**config.mk**
```make
export PLATFORM = ihp-sg13g2
export DESIGN_NAME = display_scheduler
export DESIGN_NICKNAME = d
export VERILOG_FILES = /design/src/rtl/display_scheduler.sv
export SDC_FILE = /design/constraint.sdc
export NUM_CORES = 1
export LEC_CHECK = 0
export BUFFER_PORTS_ARGS = -buffer_cell sg13g2_buf_1
export CAP_MARGIN = 20
export CELL_PAD_IN_SITES_DETAIL_PLACEMENT = 1
export CELL_PAD_IN_SITES_GLOBAL_PLACEMENT = 1
export CORE_ASPECT_RATIO = 1.2
export CORE_MARGIN = 25
export CORE_UTILIZATION = 43
export CTS_BUF_LIST = sg13g2_buf_16
export CTS_CLUSTER_DIAMETER = 30
export DETAILED_ROUTE_END_ITERATION = 12
export MAX_ROUTING_LAYER = Metal4
export PLACE_DENSITY = 0.92
export SKIP_LAST_GASP = 1
export SLEW_MARGIN = 20
export SYNTH_ARGS = -nofsm -noshare
export SYNTH_HDL_FRONTEND = slang
export SYNTH_SLANG_ARGS = --single-unit
```
**constraint.sdc**
```tcl
create_clock -name clk -period 1.7 [get_ports clk]
set_input_delay 0.255 -clock clk [delete_from_list [all_inputs] [get_ports clk]]
set_output_delay 0.255 -clock clk [all_outputs]
set_load 0.03 [all_outputs]
```
**src/rtl/display_scheduler.sv**
```systemverilog
// rtl/display_scheduler.sv - round-robin scheduler that time-multiplexes four metric slots onto one display
module display_scheduler #(
   parameter int TICKS_PER_SEC = 100000000,
   parameter int DWELL_SEC     = 2,
   parameter int SEC_W         = 8
) (
   input  logic        clk,
   input  logic        reset,
   input  logic        start,
   input  logic        hold,
   input  logic        next_btn,
   input  logic [3:0]  slot_en,
   input  logic [3:0]  alt_mask,
   input  logic [15:0] val0,
   input  logic [15:0] val1,
   input  logic [15:0] val2,
   input  logic [15:0] val3,
   output logic [15:0] seg_val,
   output logic        seg_alt,
   output logic [1:0]  cur_slot,
   output logic        slot_change
);

   localparam int PW = (TICKS_PER_SEC > 1) ? $clog2(TICKS_PER_SEC) : 1;

   localparam logic [1:0] ST_IDLE = 2'd0;
   localparam logic [1:0] ST_RUN  = 2'd1;
   localparam logic [1:0] ST_HOLD = 2'd2;

   logic [1:0]      r_slot;
   logic [15:0]     r_seg_val;
   logic            r_seg_alt;
   logic            r_slot_change;
   logic [PW-1:0]   r_presc;
   logic [SEC_W-1:0] r_sec;
   logic            r_btn_s1;
   logic            r_btn_s2;
   logic            r_btn_prev;

   logic [1:0]      w_state;
   logic [3:0]      w_eff_en;
   logic [1:0]      w_next;
   logic            w_tick;
   logic            w_dwell_done;
   logic            w_btn_edge;
   logic            w_forced;
   logic            w_adv;
   logic [15:0]     w_val_sel;

   always_comb begin
      w_state = ST_IDLE;
      if (start)
         w_state = hold ? ST_HOLD : ST_RUN;
   end

   // An all-zero mask falls back to slot 0 so the display never goes blank.
   assign w_eff_en = (slot_en == 4'b0000) ? 4'b0001 : slot_en;

   // Descending scan so the nearest enabled slot after the current one wins.
   always_comb begin
      w_next = r_slot;
      for (int k = 3; k >= 1; k--) begin
         if (w_eff_en[r_slot + 2'(k)])
            w_next = r_slot + 2'(k);
      end
   end

   assign w_tick       = (w_state == ST_RUN) && (r_presc == PW'(TICKS_PER_SEC - 1));
   assign w_dwell_done = w_tick && (r_sec == SEC_W'(DWELL_SEC - 1));
   assign w_btn_edge   = r_btn_s2 & ~r_btn_prev;
   assign w_forced     = ~w_eff_en[r_slot];
   assign w_adv        = w_forced | w_btn_edge | w_dwell_done;

   always_comb begin
      case (r_slot)
         2'd0:    w_val_sel = val0;
         2'd1:    w_val_sel = val1;
         2'd2:    w_val_sel = val2;
         default: w_val_sel = val3;
      endcase
   end

   always_ff @(posedge clk or posedge reset) begin
      if (reset) begin
         r_btn_s1   <= 1'b0;
         r_btn_s2   <= 1'b0;
         r_btn_prev <= 1'b0;
      end else begin
         r_btn_s1   <= next_btn;
         r_btn_s2   <= r_btn_s1;
         r_btn_prev <= r_btn_s2;
      end
   end

   // Any advance source restarts the dwell from zero; HOLD simply freezes both counters.
   always_ff @(posedge clk or posedge reset) begin
      if (reset) begin
         r_slot        <= 2'd0;
         r_slot_change <= 1'b0;
         r_presc       <= '0;
         r_sec         <= '0;
      end else begin
         r_slot_change <= w_adv && (w_next != r_slot);
         if (w_adv) begin
            r_slot  <= w_next;
            r_presc <= '0;
            r_sec   <= '0;
         end else if (w_state == ST_IDLE) begin
            r_presc <= '0;
            r_sec   <= '0;
         end else if (w_state == ST_RUN) begin
            if (w_tick) begin
               r_presc <= '0;
               r_sec   <= r_sec + SEC_W'(1);
            end else begin
               r_presc <= r_presc + PW'(1);
            end
         end
      end
   end

   always_ff @(posedge clk or posedge reset) begin
      if (reset) begin
         r_seg_val <= 16'h0000;
         r_seg_alt <= 1'b0;
      end else begin
         r_seg_val <= w_val_sel;
         r_seg_alt <= alt_mask[r_slot];
      end
   end

   assign seg_val     = r_seg_val;
   assign seg_alt     = r_seg_alt;
   assign cur_slot    = r_slot;
   assign slot_change = r_slot_change;

endmodule

```
**ihp-sg13g2_excerpts/config.mk**
```make
# Excerpt of ihp-sg13g2/config.mk
# A value set with ?= is a default, which the design's own settings replace.
export DONT_USE_CELLS += \
sg13g2_lgcp_1 \
sg13g2_sighold \
sg13g2_slgcp_1 \
sg13g2_dfrbp_2
export CORE_MARGIN ?= 17.5
export PLACE_DENSITY ?= 0.65
export MIN_ROUTING_LAYER    ?= Metal2
export MAX_ROUTING_LAYER    ?= Metal5
```
**ihp-sg13g2_excerpts/tech.lef**
```lef
# Excerpt of ihp-sg13g2/lef/sg13g2_tech.lef
LAYER Metal1
  TYPE ROUTING ;
  DIRECTION HORIZONTAL ;
  PITCH 0.42 ;
  WIDTH 0.16 ;
END Metal1
LAYER Metal2
  TYPE ROUTING ;
  DIRECTION VERTICAL ;
  PITCH 0.48 ;
  WIDTH 0.20 ;
END Metal2
LAYER Metal3
  TYPE ROUTING ;
  DIRECTION HORIZONTAL ;
  PITCH 0.42 ;
  WIDTH 0.20 ;
END Metal3
LAYER Metal4
  TYPE ROUTING ;
  DIRECTION VERTICAL ;
  PITCH 0.48 ;
  WIDTH 0.20 ;
END Metal4
LAYER Metal5
  TYPE ROUTING ;
  DIRECTION HORIZONTAL ;
  PITCH 0.42 ;
  WIDTH 0.20 ;
END Metal5
# Excerpt of ihp-sg13g2/lef/sg13g2_stdcell.lef
SITE CoreSite
  CLASS CORE ;
  SIZE 0.48 BY 3.78 ;
END CoreSite
```
**ihp-sg13g2_excerpts/setRC.tcl**
```tcl
# Excerpt of ihp-sg13g2/setRC.tcl
# Resistance in kohm and capacitance in pF, per um of wire. Final timing uses extracted values instead.
set_layer_rc -layer Metal2 -resistance 2.53519E-03 -capacitance 1.69121E-04
set_layer_rc -layer Metal3 -resistance 1.54329E-03 -capacitance 1.82832E-04
set_layer_rc -layer Metal4 -resistance 6.31424E-04 -capacitance 1.66454E-04
set_layer_rc -layer Metal5 -resistance 6.84051E-04 -capacitance 8.57431E-05
set_wire_rc -signal -resistance 2.07259E-03 -capacitance 1.73072E-04
set_wire_rc -clock -resistance 2.48603E-03 -capacitance 1.44812E-04
```
**ihp-sg13g2_excerpts/cells.lib**
```liberty
/* Parts of the Liberty data used for synthesis and timing (excerpt, values as in the source). It
   holds, for a selection of cell families, the type with the most total area after synthesis. Some
   cells of the worst setup path after synthesis are included. Delay tables are given for some arcs
   of that path, cut to the rows and columns near its slews and loads. Where several tables fit an
   arc's edges, the slowest sets its delay; tables that set no delay on this path are left out.
   Everything else is left out. */
/* ihp-sg13g2/lib/sg13g2_stdcell_typ_1p20V_25C.lib */
library (sg13g2_stdcell_typ_1p20V_25C) {
  delay_model : table_lookup;
  capacitive_load_unit (1,pf);
  leakage_power_unit : "1pW";
  time_unit : "1ns";
  voltage_unit : "1V";
  input_threshold_pct_fall : 50;
  input_threshold_pct_rise : 50;
  nom_temperature : 25;
  nom_voltage : 1.2;
  output_threshold_pct_fall : 50;
  output_threshold_pct_rise : 50;
  slew_lower_threshold_pct_fall : 20;
  slew_lower_threshold_pct_rise : 20;
  slew_upper_threshold_pct_fall : 80;
  slew_upper_threshold_pct_rise : 80;
  operating_conditions (sg13g2_stdcell_typ_1p20V_25C) {
    process : 1;
    temperature : 25;
    voltage : 1.2;
  }
  lu_table_template (TIMING_DELAY_7x7ds1) {
    variable_1 : input_net_transition;
    variable_2 : total_output_net_capacitance;
  }
  cell (sg13g2_a221oi_1) {
    area : 14.5152;
    pin (Y) {
      direction : "output";
      function : "!((A1*A2)+(B1*B2)+C1)";
      max_capacitance : 0.3;
      timing () {
        related_pin : "B1";
        timing_sense : negative_unate;
        timing_type : combinational;
        when : "(A1 * !A2 * B2 * !C1)";
        cell_fall (TIMING_DELAY_7x7ds1) {
          index_1 ("0.0966, 0.174, 0.3294");
          index_2 ("0.001, 0.0234");
          values ( \
            "0.0772352, 0.182867", \
            "0.0973099, 0.22022", \
            "0.125271, 0.279726" \
          );
        }
      }
    }
    pin (A1) {
      direction : "input";
      capacitance : 0.00296655;
    }
    pin (A2) {
      direction : "input";
      capacitance : 0.00300247;
    }
    pin (B1) {
      direction : "input";
      capacitance : 0.00292453;
    }
    pin (B2) {
      direction : "input";
      capacitance : 0.00302059;
    }
    pin (C1) {
      direction : "input";
      capacitance : 0.0028559;
    }
  }
  cell (sg13g2_buf_2) {
    area : 9.072;
    pin (X) {
      direction : "output";
      function : "A";
      max_capacitance : 0.6;
      timing () {
        related_pin : "A";
        timing_sense : positive_unate;
        timing_type : combinational;
        cell_rise (TIMING_DELAY_7x7ds1) {
          index_1 ("0.0186, 0.0966, 0.174");
          index_2 ("0.001, 0.0468, 0.078");
          values ( \
            "0.0560683, 0.126202, 0.169967", \
            "0.0935084, 0.164723, 0.20844", \
            "0.117733, 0.190429, 0.234213" \
          );
        }
      }
    }
    pin (A) {
      direction : "input";
      capacitance : 0.00261926;
    }
  }
  cell (sg13g2_dfrbpq_1) {
    area : 48.9888;
    cell_leakage_power : 510.516;
    pin (Q) {
      direction : "output";
      function : "IQ";
      max_capacitance : 0.3;
    }
    pin (CLK) {
      direction : "input";
      capacitance : 0.00276968;
    }
    pin (D) {
      direction : "input";
      capacitance : 0.00141962;
    }
    pin (RESET_B) {
      direction : "input";
      capacitance : 0.00508666;
    }
    ff (IQ,IQN) {
      clear : "RESET_B'";
      clocked_on : "CLK";
      next_state : "D";
    }
  }
  cell (sg13g2_mux4_1) {
    area : 38.1024;
    cell_leakage_power : 464.975;
    pin (X) {
      direction : "output";
      function : "(A0*(!S0*!S1))+(A1*(S0*!S1))+(A2*(!S0*S1))+(A3*(S0*S1))";
      max_capacitance : 0.3;
    }
    pin (A0) {
      direction : "input";
      capacitance : 0.0027824;
    }
    pin (A1) {
      direction : "input";
      capacitance : 0.00275974;
    }
    pin (A2) {
      direction : "input";
      capacitance : 0.00278105;
    }
    pin (A3) {
      direction : "input";
      capacitance : 0.00284281;
    }
    pin (S0) {
      direction : "input";
      capacitance : 0.00824878;
    }
    pin (S1) {
      direction : "input";
      capacitance : 0.00501805;
    }
  }
  cell (sg13g2_nand2_1) {
    area : 7.2576;
    cell_leakage_power : 81.2456;
    pin (Y) {
      direction : "output";
      function : "!(A*B)";
      max_capacitance : 0.3;
    }
    pin (A) {
      direction : "input";
      capacitance : 0.00288593;
    }
    pin (B) {
      direction : "input";
      capacitance : 0.00297812;
    }
  }
  cell (sg13g2_nand4_1) {
    area : 10.8864;
    pin (Y) {
      direction : "output";
      function : "!(A*B*C*D)";
      max_capacitance : 0.3;
      timing () {
        related_pin : "C";
        timing_sense : negative_unate;
        timing_type : combinational;
        cell_fall (TIMING_DELAY_7x7ds1) {
          index_1 ("0.0186, 0.0966, 0.174");
          index_2 ("0.001, 0.0234");
          values ( \
            "0.0791897, 0.257114", \
            "0.10484, 0.287102", \
            "0.122763, 0.31317" \
          );
        }
      }
    }
    pin (A) {
      direction : "input";
      capacitance : 0.00287103;
    }
    pin (B) {
      direction : "input";
      capacitance : 0.00301034;
    }
    pin (C) {
      direction : "input";
      capacitance : 0.00302907;
    }
    pin (D) {
      direction : "input";
      capacitance : 0.00299934;
    }
  }
  cell (sg13g2_nor2_1) {
    area : 7.2576;
    pin (Y) {
      direction : "output";
      function : "!(A+B)";
      max_capacitance : 0.3;
      timing () {
        related_pin : "B";
        timing_sense : negative_unate;
        timing_type : combinational;
        cell_rise (TIMING_DELAY_7x7ds1) {
          index_1 ("0.0186, 0.0966");
          index_2 ("0.001, 0.0234");
          values ( \
            "0.0354437, 0.167884", \
            "0.0583183, 0.203188" \
          );
        }
      }
    }
    pin (A) {
      direction : "input";
      capacitance : 0.00304068;
    }
    pin (B) {
      direction : "input";
      capacitance : 0.00291906;
    }
  }
  cell (sg13g2_nor2_2) {
    area : 10.8864;
    cell_leakage_power : 165.861;
    pin (Y) {
      direction : "output";
      function : "!(A+B)";
      max_capacitance : 0.3;
    }
    pin (A) {
      direction : "input";
      capacitance : 0.00580332;
    }
    pin (B) {
      direction : "input";
      capacitance : 0.00560432;
    }
  }
  cell (sg13g2_nor3_2) {
    area : 16.3296;
    pin (Y) {
      direction : "output";
      function : "!(A+B+C)";
      max_capacitance : 0.6;
      timing () {
        related_pin : "B";
        timing_sense : negative_unate;
        timing_type : combinational;
        cell_rise (TIMING_DELAY_7x7ds1) {
          index_1 ("0.0186, 0.0966, 0.174");
          index_2 ("0.001, 0.0468");
          values ( \
            "0.0646975, 0.269395", \
            "0.0892436, 0.298488", \
            "0.103805, 0.324675" \
          );
        }
      }
    }
    pin (A) {
      direction : "input";
      capacitance : 0.00575969;
    }
    pin (B) {
      direction : "input";
      capacitance : 0.0057518;
    }
    pin (C) {
      direction : "input";
      capacitance : 0.00557185;
    }
  }
  cell (sg13g2_o21ai_1) {
    area : 9.072;
    pin (Y) {
      direction : "output";
      function : "!((A1+A2)*B1)";
      max_capacitance : 0.3;
      timing () {
        related_pin : "B1";
        timing_sense : negative_unate;
        timing_type : combinational;
        when : "(!A1 * A2)";
        cell_rise (TIMING_DELAY_7x7ds1) {
          index_1 ("0.0186, 0.0966, 0.174");
          index_2 ("0.001, 0.0234");
          values ( \
            "0.0262113, 0.103863", \
            "0.049992, 0.147256", \
            "0.0625123, 0.18345" \
          );
        }
      }
    }
    pin (A1) {
      direction : "input";
      capacitance : 0.00337155;
    }
    pin (A2) {
      direction : "input";
      capacitance : 0.0033406;
    }
    pin (B1) {
      direction : "input";
      capacitance : 0.00320963;
    }
  }
  cell (sg13g2_or3_1) {
    area : 12.7008;
    pin (X) {
      direction : "output";
      function : "(A+B+C)";
      max_capacitance : 0.3;
      timing () {
        related_pin : "B";
        timing_sense : positive_unate;
        timing_type : combinational;
        cell_fall (TIMING_DELAY_7x7ds1) {
          index_1 ("0.0186, 0.0966");
          index_2 ("0.001, 0.0234");
          values ( \
            "0.128107, 0.203094", \
            "0.156272, 0.231527" \
          );
        }
      }
    }
    pin (A) {
      direction : "input";
      capacitance : 0.00259423;
    }
    pin (B) {
      direction : "input";
      capacitance : 0.00252763;
    }
    pin (C) {
      direction : "input";
      capacitance : 0.00240308;
    }
  }
  cell (sg13g2_xor2_1) {
    area : 14.5152;
    cell_leakage_power : 184.817;
    pin (X) {
      direction : "output";
      function : "(A^B)";
      max_capacitance : 0.3;
    }
    pin (A) {
      direction : "input";
      capacitance : 0.00574527;
    }
    pin (B) {
      direction : "input";
      capacitance : 0.00513561;
    }
  }
}
```
Cells and area after synthesis, for the excerpt's cell types
{"cell_type": "dfrbpq_1", "n": 58, "total_area_um2": 2841.4}
{"cell_type": "mux4_1", "n": 17, "total_area_um2": 647.7}
{"cell_type": "nor2_2", "n": 21, "total_area_um2": 228.6}
{"cell_type": "xor2_1", "n": 14, "total_area_um2": 203.2}
{"cell_type": "nand2_1", "n": 22, "total_area_um2": 159.7}
{"cell_type": "nand4_1", "n": 14, "total_area_um2": 152.4}
{"cell_type": "o21ai_1", "n": 11, "total_area_um2": 99.8}
{"cell_type": "nor2_1", "n": 12, "total_area_um2": 87.1}
{"cell_type": "buf_2", "n": 7, "total_area_um2": 63.5}
{"cell_type": "nor3_2", "n": 3, "total_area_um2": 49.0}
{"cell_type": "a221oi_1", "n": 2, "total_area_um2": 29.0}
{"cell_type": "or3_1", "n": 2, "total_area_um2": 25.4}
{"cell_type": "types not in the excerpt (21)", "n": 113, "total_area_um2": 1188.4}
{"cell_type": "total", "n": 296, "total_area_um2": 5775.2}

Cell delays on the worst setup path before layout
No wires, ideal clock.
{"block": "synth_launch", "path_type": "in2reg", "port_arrival_ns": 0.2550}
{"cell_type": "buf_2", "arc": "A to X", "edge_in_out": "fall to fall", "input_transition_ns": 0.0000, "load_pF": 0.0277, "arc_delay_ns": 0.0881, "out_arrival_ns": 0.3431}
{"cell_type": "nor2_1", "arc": "B to Y", "edge_in_out": "fall to rise", "input_transition_ns": 0.0540, "load_pF": 0.0096, "arc_delay_ns": 0.0987, "out_arrival_ns": 0.4419}
{"cell_type": "a221oi_1", "arc": "B1 to Y", "edge_in_out": "rise to fall", "input_transition_ns": 0.1013, "load_pF": 0.0050, "arc_delay_ns": 0.0974, "out_arrival_ns": 0.5392}
{"cell_type": "or3_1", "arc": "B to X", "edge_in_out": "fall to fall", "input_transition_ns": 0.0815, "load_pF": 0.0026, "arc_delay_ns": 0.1561, "out_arrival_ns": 0.6954}
{"cell_type": "buf_2", "arc": "A to X", "edge_in_out": "fall to fall", "input_transition_ns": 0.0334, "load_pF": 0.0319, "arc_delay_ns": 0.1095, "out_arrival_ns": 0.8049}
{"cell_type": "nor3_2", "arc": "B to Y", "edge_in_out": "fall to rise", "input_transition_ns": 0.0606, "load_pF": 0.0150, "arc_delay_ns": 0.1413, "out_arrival_ns": 0.9462}
{"cell_type": "buf_2", "arc": "A to X", "edge_in_out": "rise to rise", "input_transition_ns": 0.1318, "load_pF": 0.0305, "arc_delay_ns": 0.1508, "out_arrival_ns": 1.0970}
{"cell_type": "nand4_1", "arc": "C to Y", "edge_in_out": "rise to fall", "input_transition_ns": 0.0749, "load_pF": 0.0031, "arc_delay_ns": 0.1148, "out_arrival_ns": 1.2118}
{"cell_type": "o21ai_1", "arc": "B1 to Y", "edge_in_out": "fall to rise", "input_transition_ns": 0.0798, "load_pF": 0.0014, "arc_delay_ns": 0.0466, "out_arrival_ns": 1.2584}
{"block": "synth_capture", "arrival_time_ns": 1.2584, "required_ns": 1.5721, "slack_ns": 0.3137}

==> results.toml <==
[pwr]
peakVddDrop_mv = 5.30
p_per_area_nw_per_um2 = 758
p_leak_nw = 368
p_clk_share_pct = 35.7
combPwrFrac_pct = 23.4
netSwitchingFraction_pct = 23.4
power.total_mw = 5.49
p_sw_mw = 1.29
power.internal_mw = 4.21
pwr-share-seq_pct = 40.9

[clock_tree]
cts_sinks = 58
clock-root-buffer = "buf_16"
hold_buffers = 0
cts_resized = 0
clockBufferDepth = 2
cts_max_level = 4
cts_tree = "done"
cts_made_buffers = 17
path_clk_slew_ns = 0.02
clk_latency_ns = 0.21
post-cts-setup-buffer-count = 0

[timing]
grt_setup_unrepaired = "no"
relSlewSlack_pct = 84.4
fin_crit_sh_pct = 92.5
setup_viol = 0
slew_viol_final = 0
setup_tns_ns = 0
worstMarginPinSlew_ns = 0.390
fin_skew_ns = 0.00567
timing.hold.ws_ns = 0.125
period_needed_ns = 1.57
fmax_mhz = 636
hold_viol_final = 0
drv_fanout = 1

[critical_path]
max_stage_delay_ns = 0.38
start_kind = "flop"
timing.rr.end = "r_presc[24]"
critPathArrivalTime_ns = 1.65
r2r_slack_ns = 0.13
ff2ff_path_depth = 6
cp_max_fo = 8
path_depth = 6
critPathRequiredTime_ns = 1.78
cp_slowest_cell = "or4_1"
path_class = "reg -> reg"
end_kind = "flop"
crit_end = "r_presc[24]"
regToRegStartpoint = "r_presc[2]"
crit_start = "r_presc[2]"
cp_num_buf_inv = 0
crit_family = "simple AND/OR/NAND/NOR gates"
cp_cell_sequence = "nand4_1 -> or4_1 -> nor3_2 -> nand4_1 -> xor2_1 -> nor3_2"

[drt]
dr.pass1.iters = 4
drc = 0
vias_per_cell = 6.31
dr_wl_metal3_um = 6140
vias = 2688
wl_metal2_um = 7720
drtIter0Drc = 142
routed_wl_um = 14100
wl_per_cell_um = 33.1
wl_metal4_um = 234
ant_nets = 0

[floorplanning]
rows = 33
io_pins = 97
coreArea_um2 = 13100
start_util_pct = 44.0
nWellTaps = 0
chipWidth_um = 156
die_height_um = 177
die_area_um2 = 27600

[synth]
syn_nets = 373
yosys_warnings = 1
synth_seq_cells = 58
postSynthAreaPerCell_um2 = 19.5
netlist_area_um2 = 5780
synth.yosys.seq_area_share_pct = 49.2
synth_cells = 296
post_synth_num_cell_types = 33

[placement]
place_congestion = 0.765
dp_hpwl_um = 11100
port_buffers = 96

[final_layout]
drive_above_1_share_pct = 11.0
seq_area_um2 = 2840
area_growth_pct = 25.5
diodes = 0
nNetsFinal = 499
multi_input_area_um2 = 2640
utilization_pct = 55.3
fillers = 853

[global_route]
grtUsagemetal4_pct = 0
busiest_layer = "Metal2"
use_metal3_pct = 11.4
grt.metal2_usage_pct = 18.4
grt_start_max_net_pins = 17
grt_pass1_vias = 2870
overflow = 0
antenna_found_initial = 0
grt_pass1_wl_um = 21500
grt_use_total_pct = 10.1

[status]
status = "finished, violations left"
violations = "fanout limit"

[job]
cap_violations = 0

[hold_path]
min_delay_path_depth = 1
min-delay-path-class = "in -> reg"
## placed cells by master (no fill, tap or decap), types with 2 or more instances in the layout
master and count:
dfrbpq_1 58, nand4_1 14, nor2_1 12, a221oi_1 2, a22oi_1 2, a21oi_1 16
nor3_2 3, and2_1 2, xnor2_1 8, buf_1 118, nor2_2 21, a21o_1 3
nor4_1 6, or4_1 3, or3_1 2, nand2_1 22, mux4_1 17, xor2_1 14
o21ai_1 11, or2_1 7, buf_2 4, buf_16 17, inv_1 20, nor3_1 9
nor4_2 2, nor2b_1 11, nand3_1 13, nand2b_1 6
## cell usage after synthesis
master / instances / area, um2
dfrbpq_1: 58 / 2840
nand2_1: 22 / 160
nor2_2: 21 / 229
mux4_1: 17 / 648
a21oi_1: 16 / 145
inv_1: 14 / 76.2
nand4_1: 14 / 152
xor2_1: 14 / 203
nand3_1: 13 / 118
nor2_1: 12 / 87.1
nor2b_1: 11 / 99.8
o21ai_1: 11 / 99.8
nor3_1: 9 / 81.6
xnor2_1: 8 / 116
buf_2: 7 / 63.5
or2_1: 7 / 63.5
nand2b_1: 6 / 54.4
nor4_1: 6 / 65.3
buf_1: 4 / 29.0
a21o_1: 3 / 38.1
nor3_2: 3 / 49.0
or4_1: 3 / 43.5
a221oi_1: 2 / 29.0
a22oi_1: 2 / 21.7
and2_1: 2 / 18.1
buf_16: 2 / 90.7
nor4_2: 2 / 43.5
or3_1: 2 / 25.4
and4_1: 1 / 14.5
buf_4: 1 / 14.5
buf_8: 1 / 23.6
mux2_1: 1 / 18.1
nand3b_1: 1 / 12.7
## per-layer routing
| layer | vias to the layer above | share of wire (%) |
|---|---|---|
| Metal4 | 0 | 1.7 |
| Metal5 | - | 0 |
| Metal1 | 1370 | - |
| Metal2 | 1254 | 55 |
| Metal3 | 64 | 44 |
## per-stage QoR
stage / instance area (um2) / cells / setup slack (ns)
5_1_grt: 7250 / 426 / 0.00107
3_3_place_gp: 6450 / 403 / 0.176
4_1_cts: 7250 / 426 / 0.119
2_1_floorplan: 5780 / 296 / 0.220
6_report: 7250 / 426 / 0.127
3_5_place_dp: 6450 / 403 / 0.0822
## sequential cells by signal, indices dropped and copies added (netlist names)
signal       count
r_presc         27
seg_val         16
r_sec            8
r_btn_s1         1
slot_change      1
seg_alt          1
r_btn_prev       1
cur_slot         2
r_btn_s2         1
## final cells by class
type,count,area share [%]
sequential,58,39.2
multi-input combinational,209,36.4
clock buffer,17,10.6
clock inverter,6,0.450
inverter,14,1.05
timing repair buffer,122,12.3
## worst reg2reg max path, stage by stage (launching register included)
cell	delay, ns
dfrbpq_1	0.22
nand4_1	0.24
or4_1	0.38
nor3_2	0.22
nand4_1	0.18
xor2_1	0.13
nor3_2	0.07
## worst min path at each step
stage	slack (ns)	start	end
after global placement	0.18	r_btn_s1	r_btn_s2
final	0.13	next_btn	r_btn_s1
after CTS	0.11	next_btn	r_btn_s1
after floorplan	0.18	r_btn_s1	r_btn_s2
after global routing	0.10	next_btn	r_btn_s1
after detailed placement	0.19	r_btn_s1	r_btn_s2
## power groups by stage
| stage | registers (mW) | clock network [mW] | logic (mW) |
|---|---|---|---|
| 3_5_place_dp | 2.25 | 0 | 1.28 |
| 4_1_cts | 2.25 | 1.98 | 1.30 |
| 2_1_floorplan | 2.46 | 0 | 0.803 |
| 5_1_grt | 2.26 | 2.04 | 1.37 |
| 6_report | 2.24 | 1.96 | 1.29 |
| 3_3_place_gp | 2.24 | 0 | 1.24 |
## cells by family after synthesis
group | share of synthesized area [%]
compound gates | 5.78
xor+xnor | 5.53
buf+inv | 5.15
flops | 49.2
mux | 11.5
simple gates | 22.8
Power figures use the tool's default switching activity.
